$ cat src/rtl/svc_rv_pkg.sv
// -----------------------------------------------------------------------------
// svc_rv_pkg
// Shared definitions for the regfile writeback path.
//   REG_ADDR_W : architectural register index width (x0..x31)
//   XLEN       : default register data width
//   wb_req_t   : one writeback request {addr, data}
// -----------------------------------------------------------------------------
package svc_rv_pkg;

    localparam int REG_ADDR_W = 5;
    localparam int XLEN       = 32;

    typedef struct packed {
        logic [REG_ADDR_W-1:0] addr;
        logic [XLEN-1:0]       data;
    } wb_req_t;

endpackage

$ cat src/rtl/svc_rv_rf_wr_arb.sv
// -----------------------------------------------------------------------------
// svc_rv_rf_wr_arb
// Arbitrates the single regfile write port between two writeback sources.
// Source 0 (pipeline WB) has fixed priority. Source 1 (long-latency unit) is
// force-granted once it has lost MAX_WAIT consecutive cycles. The write port
// is registered; writes to x0 are accepted but never enable the port.
//
// Ports:
//   clk, rst_n                     clock, async active-low reset
//   s0_valid/s0_ready              pipeline WB handshake
//   s0_rd_addr/s0_rd_data          pipeline WB payload
//   s1_valid/s1_ready              long-latency unit handshake
//   s1_rd_addr/s1_rd_data          long-latency unit payload
//   rd_en/rd_addr/rd_data          registered regfile write port
//   s1_forced                      registered, high the cycle after a grant
//                                  to source 1 that blocked source 0
//
// The data field of wb_req_t is sized by svc_rv_pkg::XLEN, so XLEN here is
// expected to match the package value.
// -----------------------------------------------------------------------------
module svc_rv_rf_wr_arb
    import svc_rv_pkg::*;
#(
    parameter int XLEN     = svc_rv_pkg::XLEN,
    parameter int MAX_WAIT = 4
) (
    input  logic                  clk,
    input  logic                  rst_n,
    input  logic                  s0_valid,
    output logic                  s0_ready,
    input  logic [REG_ADDR_W-1:0] s0_rd_addr,
    input  logic [XLEN-1:0]       s0_rd_data,
    input  logic                  s1_valid,
    output logic                  s1_ready,
    input  logic [REG_ADDR_W-1:0] s1_rd_addr,
    input  logic [XLEN-1:0]       s1_rd_data,
    output logic                  rd_en,
    output logic [REG_ADDR_W-1:0] rd_addr,
    output logic [XLEN-1:0]       rd_data,
    output logic                  s1_forced
);

    localparam int CNT_W = $clog2(MAX_WAIT + 1);
    localparam logic [CNT_W-1:0] CNT_MAX = CNT_W'(MAX_WAIT);

    logic [CNT_W-1:0] wait_cnt;
    logic [CNT_W-1:0] wait_cnt_nxt;
    logic             force_gnt;
    logic             gnt0;
    logic             gnt1;
    wb_req_t          sel;

    always_comb begin
        force_gnt    = 1'b0;
        gnt0         = 1'b0;
        gnt1         = 1'b0;
        sel          = '0;
        wait_cnt_nxt = '0;

        force_gnt = s1_valid && (wait_cnt == CNT_MAX);
        gnt1      = s1_valid && (!s0_valid || force_gnt);
        gnt0      = s0_valid && !gnt1;

        if (gnt1) begin
            sel.addr = s1_rd_addr;
            sel.data = s1_rd_data;
        end else begin
            sel.addr = s0_rd_addr;
            sel.data = s0_rd_data;
        end

        // Counts consecutive losses only; any gap in s1_valid restarts it.
        if (s1_valid && !gnt1) begin
            wait_cnt_nxt = (wait_cnt == CNT_MAX) ? CNT_MAX : wait_cnt + 1'b1;
        end
    end

    assign s0_ready = gnt0;
    assign s1_ready = gnt1;

    always_ff @(posedge clk or negedge rst_n) begin
        if (!rst_n) begin
            rd_en     <= 1'b0;
            rd_addr   <= '0;
            rd_data   <= '0;
            s1_forced <= 1'b0;
            wait_cnt  <= '0;
        end else begin
            // x0 writes update address/data but keep the port disabled.
            rd_en     <= (gnt0 || gnt1) && (sel.addr != '0);
            s1_forced <= gnt1 && s0_valid;
            wait_cnt  <= wait_cnt_nxt;
            if (gnt0 || gnt1) begin
                rd_addr <= sel.addr;
                rd_data <= sel.data;
            end
        end
    end

endmodule
$ cat config.mk
export PLATFORM = ihp-sg13g2
export DESIGN_NAME = svc_rv_rf_wr_arb
export DESIGN_NICKNAME = d
export VERILOG_FILES = /design/src/rtl/svc_rv_pkg.sv /design/src/rtl/svc_rv_rf_wr_arb.sv
export SDC_FILE = /design/constraint.sdc
export NUM_CORES = 1
export LEC_CHECK = 0
export BUFFER_PORTS_ARGS = -buffer_cell sg13g2_buf_2
export CAP_MARGIN = 15
export CORE_AREA = 25 25 119 159
export DETAILED_ROUTE_END_ITERATION = 8
export DIE_AREA = 0 0 144 184
export SLEW_MARGIN = 20
export SYNTH_ARGS = -nofsm -noshare
export SYNTH_HDL_FRONTEND = slang
export SYNTH_SLANG_ARGS = --single-unit
$ cat constraint.sdc
create_clock -name clk -period 2.89 [get_ports clk]
set_clock_uncertainty 0.2 [all_clocks]
set_input_delay 0.1445 -clock clk [delete_from_list [all_inputs] [get_ports clk]]
set_output_delay 0.1445 -clock clk [all_outputs]
set_load 0.01 [all_outputs]
Yosys cells after proc, flatten, opt, wreduce, memory -nomap -nowiden

Index checks and enable logic that the tools add are counted.

Register bits after elaboration: 42
Bits of input ports: 78
Output and inout bits: 41
Logic and storage cells: 21

Add/sub/neg operators: 1
Eq/ne operators: 1
Mux-type cells: 3
Reduce and logical (&&, ||, !) cells: 11

Operator list:

| kind                                         | count |
|---|---|
| 2-to-1 mux 37 bit                            | 1 |
| logical AND 1 bit                            | 6 |
| 2-to-1 mux 3 bit                             | 2 |
| nonzero test 5 bit                           | 1 |
| adder 3 x 1 -> 3 bit (second input constant) | 1 |
| equality test 3 bit (second input constant)  | 1 |
| zero test 1 bit                              | 2 |
| logical OR 1 bit                             | 2 |

Depth between registers and ports, before layout

Gate-level depths: netlist of run 1.

Word-level depth: 8
Depth in mapped cells: 6

Least setup slack after synthesis of run 1

Ideal clock, no wire load.

Path kind: input to register
Start: input s1_valid
End: register rd_data[10]
Arrival: 0.726 ns
Required time: 2.568 ns
Slack: 1.843 ns
Cell stages on the path: 6
Path buffers: 2
Cells stage by stage: buf_8 nor2b_2 a21oi_2 buf_8 a22oi_1 o21ai_1

Longest elaborated chain between the ends: 6

Ends and longest elaborated chain:

| item                  | RTL line               | source |
|---|---|---|
| start, declared       | svc_rv_rf_wr_arb.sv:33 | `input logic s1_valid,` |
| logical AND 1 bit     | svc_rv_rf_wr_arb.sv:60 | `force_gnt = s1_valid && (wait_cnt == CNT_MAX);` |
| logical OR 1 bit      | svc_rv_rf_wr_arb.sv:61 | `gnt1 = s1_valid && (!s0_valid \|\| force_gnt);` |
| logical AND 1 bit (*) | svc_rv_rf_wr_arb.sv:61 |  |
| zero test 1 bit (*)   | svc_rv_rf_wr_arb.sv:62 | `gnt0 = s0_valid && !gnt1;` |
| logical AND 1 bit (*) | svc_rv_rf_wr_arb.sv:62 |  |
| named net s0_ready    | svc_rv_rf_wr_arb.sv:30 | `output logic s0_ready,` |
| logical OR 1 bit (*)  | svc_rv_rf_wr_arb.sv:93 | `if (gnt0 \|\| gnt1) begin` |
| end signal, assigned  | svc_rv_rf_wr_arb.sv:95 | `rd_data <= sel.data;` |
| end, declared         | svc_rv_rf_wr_arb.sv:39 | `output logic [XLEN-1:0] rd_data,` |

Mark *: on every way through the listed nets, which the timed path passes. The rest lies on a longest branch.
A chain may end at the register's enable or synchronous reset.

Worst setup path in the final report of run 1

Start: register wait_cnt[0]
End: register rd_data[4]

Longest elaborated chain between the ends: 7

Ends and longest elaborated chain:

| item                    | RTL line               | source |
|---|---|---|
| start, declared         | svc_rv_rf_wr_arb.sv:46 | `logic [CNT_W-1:0] wait_cnt;` |
| start signal, assigned  | svc_rv_rf_wr_arb.sv:92 | `wait_cnt <= wait_cnt_nxt;` |
| equality test 3 bit (*) | svc_rv_rf_wr_arb.sv:60 |  |
| logical AND 1 bit (*)   | svc_rv_rf_wr_arb.sv:60 |  |
| logical OR 1 bit (*)    | svc_rv_rf_wr_arb.sv:61 |  |
| logical AND 1 bit (*)   | svc_rv_rf_wr_arb.sv:61 |  |
| zero test 1 bit         | svc_rv_rf_wr_arb.sv:62 |  |
| logical AND 1 bit       | svc_rv_rf_wr_arb.sv:62 |  |
| logical OR 1 bit        | svc_rv_rf_wr_arb.sv:93 |  |

Every way passes the cells marked *; elsewhere a longest branch is shown, timed or not.

==> impl_metrics.ini, run 1 <==
[run_status]
status = completed

[synthesis]
synth_top_area_frac = 0.577
syn_area_mm2 = 0.00357
yosys.area.top_type = dfrbpq_1
synthCells = 199
ys_seq_area_frac = 0.577
synth_warnings = 1
ys_types = 24
ys_top_cells_by_area = dfrbpq_1 (58%), a22oi_1 (9.7%), o21ai_1 (8.6%), inv_1 (5.2%), buf_8 (3.3%)
syn_nets = 277
avgSynthCellArea_um2 = 17.9
synth_seq_cells = 42

[cts]
numCtsBuffers = 9
clkLatencyLatePin_ps = 230
clk_pin_slew_ps = 40
cts_hold_buf = 77
tritoncts = built
cts_resized = 0
cts_setup_buffers = 0
clockRootBuffer = buf_4
cts.htree.levels = 3
clkSinkCount = 42
cts.path.max_buffers = 2

[grt]
antenna_found_initial = 0
grt_pass1_wl_mm = 16.7
gr-total-overflow = 0
globalRouteTotalUtil = 0.0575
grt_pass1_vias = 2333
grt_max_degree = 9

[place]
gp_congestion = 0.535
dp_hpwl_mm = 8.43
numPortBuffers = 118

[worst_setup_path]
worst_ep_arrival_time_ps = 1860
criticalPathCategory = reg2reg
r2r_cells = 7
crit_path_end_kind = register
cp.required_ps = 2800
reg2reg_slack_ps = 940
r2r-start = wait_cnt[0]
cp_max_fo = 8
r2r_end = rd_data[4]
critPathLaunchType = register

[timing]
drv_fanout = 0
fmax_ghz = 0.512
hold_viol = 0
drv_slew = 0
finalCritPeriodShare = 0.676
tightest_slew_ps = 274
finalSetupViolCount = 0
fin_crit_ps = 1950
rsz0062_at_grt = false
tns_ps = 0
max-slew-margin-rel = 0.891

[routing]
drt_iter0_drc = 149
metal4RoutedLength_um = 234
wl_metal2_mm = 6.88
wl_metal3_mm = 3.98
ant_nets = 0
num_vias = 2124
wl_per_cell_um = 26.5
highest_layer = Metal4
wirelength_mm = 11.1
drc = 0
firstDrtPassIters = 4
vias_per_cell = 5.08

[die]
fp.dieH_um = 184
nWellTaps = 0
core_mm2 = 0.0123
io_pins = 119
die_area_mm2 = 0.0265
start_util = 0.290
rows = 35
die_x_um = 144

[worst_hold_path]
hold_end = s1_forced
min_path_cells = 4
hp-class = in2reg
hold_path_startpoint = s1_valid

[finish]
num-nets-final = 492
antennaDiodeCount = 0
drive_gt1_frac = 0.316
layout_common_cells = buf_2 (118), dlygate4sd3_1 (77), dfrbpq_1 (42), inv_1 (40), o21ai_1 (34)
syn_to_final_growth_pct = 68.3
layout_commonest_cell = buf_2

[pwr]
pwr_density_cell_mw_per_mm2 = 227
p_leak_nw = 443
ir_drop_v = 0.00131
total_power_mw = 1.36

[run]
maxCapViolations = 0
state kept, by name, summed over array words and instances, names as in the netlist:
| signal | count |
|---|---|
| rd_data | 32 |
| wait_cnt | 3 |
| s1_forced | 1 |
| rd_addr | 5 |
| rd_en | 1 |
per-stage QoR:
step,worst slack [ps],std cells,hold WS [ps],area (µm²),utilization
2_1_floorplan,1840,199,41.5,3570,-
3_3_place_gp,1260,326,109,4580,0.372
3_5_place_dp,1190,326,116,4580,0.372
4_1_cts,937,418,50.5,6010,0.487
5_1_grt,766,418,62.4,6010,0.487
6_report,937,418,78.7,6010,0.487
cell usage after synthesis:
cell type / number
buf_1: 1
buf_8: 5
a21oi_1: 1
xnor2_1: 1
buf_4: 5
nor2_1: 16
nand2b_1: 1
nor4_1: 1
buf_2: 1
nor3_1: 8
o21ai_1: 34
nor2b_1: 2
dfrbpq_1: 42
nand2_1: 1
mux2_1: 5
a21oi_2: 2
nor2_2: 1
a22oi_1: 32
nor2b_2: 2
or3_1: 1
nand3b_1: 1
and2_1: 1
or4_1: 1
inv_1: 34
routing by layer:
| metal | global-route usage | vias up |
|---|---|---|
| Metal1 | - | 1149 |
| Metal2 | 0.166 | 937 |
| Metal3 | 0.0755 | 38 |
| Metal4 | 0 | 0 |
| Metal5 | 0 | - |
report_power, final:
part	internal [mW]	total (mW)	switching (mW)
combinational	0.160	0.255	0.0945
sequential	0.834	0.851	0.0174
clock	0.121	0.254	0.133
total	1.11	1.36	0.245
worst max-delay path, stage by stage, from the launching register on:
cell	delay [ps]
dfrbpq_1	260
nor2b_2	80
a21oi_2	170
buf_1	230
buf_1	190
buf_1	210
o21ai_1	90
dlygate4sd3_1	390
how the worst max path moves through the flow:
stage,startpoint,depth (start not counted),end,slack (ps)
finish,wait_cnt[0],7,rd_data[4],940
global route,wait_cnt[0],7,rd_data[4],770
CTS,wait_cnt[0],7,rd_data[0],940
detailed placement,s1_valid,8,rd_data[2],1190
global placement,s0_valid,8,rd_data[28],1260
floorplan,s1_valid,6,rd_data[10],1840
cell type report:
class	count	area, µm²
Timing Repair Buffer	216	2480
Sequential cell	42	2060
Multi-Input combinational cell	111	1120
Inverter	34	185
Clock buffer	9	131
Clock inverter	6	32.7
Fill cell	730	6310
cells by family (layout without fill, tap and decap cells):
| logic type | after synthesis | after routing | share of synthesized area |
|---|---|---|---|
| compound gates | 69 | 69 | 0.194 |
| buf+inv | 46 | 265 | 0.110 |
| flops | 42 | 42 | 0.577 |
| simple gates | 36 | 36 | 0.0895 |
| mux | 5 | 5 | 0.0254 |
| xor+xnor | 1 | 1 | 0.00407 |
No activity file was read; power rests on OpenSTA's default activity.
==> run 2: changes to the inputs <==
==> constraint.sdc (replaced) <==
create_clock -name clk -period 1.7 [get_ports clk]
set_clock_uncertainty 0.2 [all_clocks]
set_input_delay 0.085 -clock clk [delete_from_list [all_inputs] [get_ports clk]]
set_output_delay 0.085 -clock clk [all_outputs]
set_load 0.01 [all_outputs]
==> impl_metrics.ini, run 2 (synthesis gave the netlist of run 1 again) <==
[run_status]
status = completed

[die]
die_area_mm2 = 0.0265
start_util = 0.290
nWellTaps = 0
core_mm2 = 0.0123
die_x_um = 144
io_pins = 119
fp.dieH_um = 184
rows = 35

[routing]
drt_iter0_drc = 140
drc = 0
wl_metal3_mm = 3.99
vias_per_cell = 5.06
num_vias = 2208
ant_nets = 0
wl_per_cell_um = 26.3
metal4RoutedLength_um = 379
highest_layer = Metal4
wirelength_mm = 11.5
firstDrtPassIters = 4
wl_metal2_mm = 7.10

[cts]
clkLatencyLatePin_ps = 220
tritoncts = built
numCtsBuffers = 9
clockRootBuffer = buf_4
clk_pin_slew_ps = 50
cts.htree.levels = 3
clkSinkCount = 42
cts.path.max_buffers = 2

[grt]
grt_pass1_vias = 2229
gr-total-overflow = 0
grt_pass1_wl_mm = 16.6
grt_max_degree = 9
globalRouteTotalUtil = 0.0583
antenna_found_initial = 0

[worst_hold_path]
hold_end = s1_forced
hp-class = in2reg
min_path_cells = 4
hold_path_startpoint = s1_valid

[timing]
finalWorstSetupSlack_ps = 51.2
drv_slew = 0
drv_fanout = 0
worst_hold_slack_ps = 48.7
finalSetupViolCount = 0
max-slew-margin-rel = 0.904
fin_crit_ps = 1650
tightest_slew_ps = 240
fmax_ghz = 0.606
hold_viol = 0
finalCritPeriodShare = 0.970

[finish]
layout_commonest_cell = buf_2
largest_reg_flops = 32
top_regs = rd_data x32, rd_addr x5, wait_cnt x3
drive_gt1_frac = 0.323
num-nets-final = 510
post-route-util = 0.504
antennaDiodeCount = 0
layout_common_cells = buf_2 (123), dlygate4sd3_1 (80), dfrbpq_1 (41), inv_1 (40), o21ai_1 (34)
syn_to_final_growth_pct = 74.1
stdcell_area_mm2 = 0.00621
fin_cells = 436
top_register = rd_data

[worst_setup_path]
criticalPathCategory = in2reg
worst_ep_arrival_time_ps = 1560
crit_path_end_kind = register
r2r_end = rd_data[5]
cp.required_ps = 1610
r2r-start = wait_cnt[2]
reg2reg_slack_ps = 100
r2r_cells = 6
critPathLaunchType = primary input
cp_max_fo = 8

[pwr]
ir_drop_v = 0.00275
pwr_density_cell_mw_per_mm2 = 376
p_leak_nw = 435

[place]
placed_cell_area_mm2 = 0.00465
numPortBuffers = 118
dp_hpwl_mm = 8.34
dp.cells = 332
gp_congestion = 0.532
place_ws_ps = 360

[run]
maxCapViolations = 0
[run 2: cell type report]
type	instances	area (µm²)
clock buffers	9	131
clock inverters	6	32.7
fillers	711	6110
inverters	34	185
multi-input cells	111	1120
flip-flops and latches	42	2060
repair buffers	234	2690
[run 2: power breakdown]
group | total (mW) | internal (mW) | switching [mW]
Combinational | 0.452 | 0.286 | 0.165
Sequential | 1.45 | 1.42 | 0.0302
Clock | 0.436 | 0.205 | 0.230
Total | 2.33 | 1.91 | 0.426
[run 2: worst max-delay path by stage]
| stage | start | endpoint | slack, ps | depth (start not counted) |
|---|---|---|---|---|
| finish | s0_valid | rd_data[5] | 50 | 8 |
| global route | s0_valid | rd_data[5] | -8 | 8 |
| CTS | s0_valid | rd_data[12] | 40 | 8 |
| detailed placement | s1_valid | rd_data[12] | 360 | 7 |
| global placement | s1_valid | rd_data[6] | 400 | 7 |
| floorplan | wait_cnt[2] | rd_data[10] | 660 | 5 |
[run 2: timing repair]
item,in CTS,in global routing
endpoints found under the setup margin,0,23
hold buffers,80,0
setup buffers,0,9
gates resized for setup,0,3
endpoints found under the hold margin,46,0
[run 2: layer usage]
metal / vias to the layer above / track usage
Metal5: - / 0
Metal3: 55 / 0.0711
Metal2: 968 / 0.175
Metal4: 0 / 0.00104
Metal1: 1185 / -
[run 2: worst max-delay path, stage by stage]
cell           delay (ps)
dlygate4sd3_1         340
buf_2                 120
nor2b_1                70
a21oi_2               140
buf_1                 180
buf_2                 160
o21ai_1                70
dlygate4sd3_1         380
[run 2: stage by stage]
step / total power [mW] / TNS [ps]
4_1_cts: 2.34 / 0
6_report: 2.33 / 0
3_5_place_dp: 1.75 / 0
2_1_floorplan: 1.58 / 0
3_3_place_gp: 1.74 / 0
5_1_grt: 2.44 / -8.33
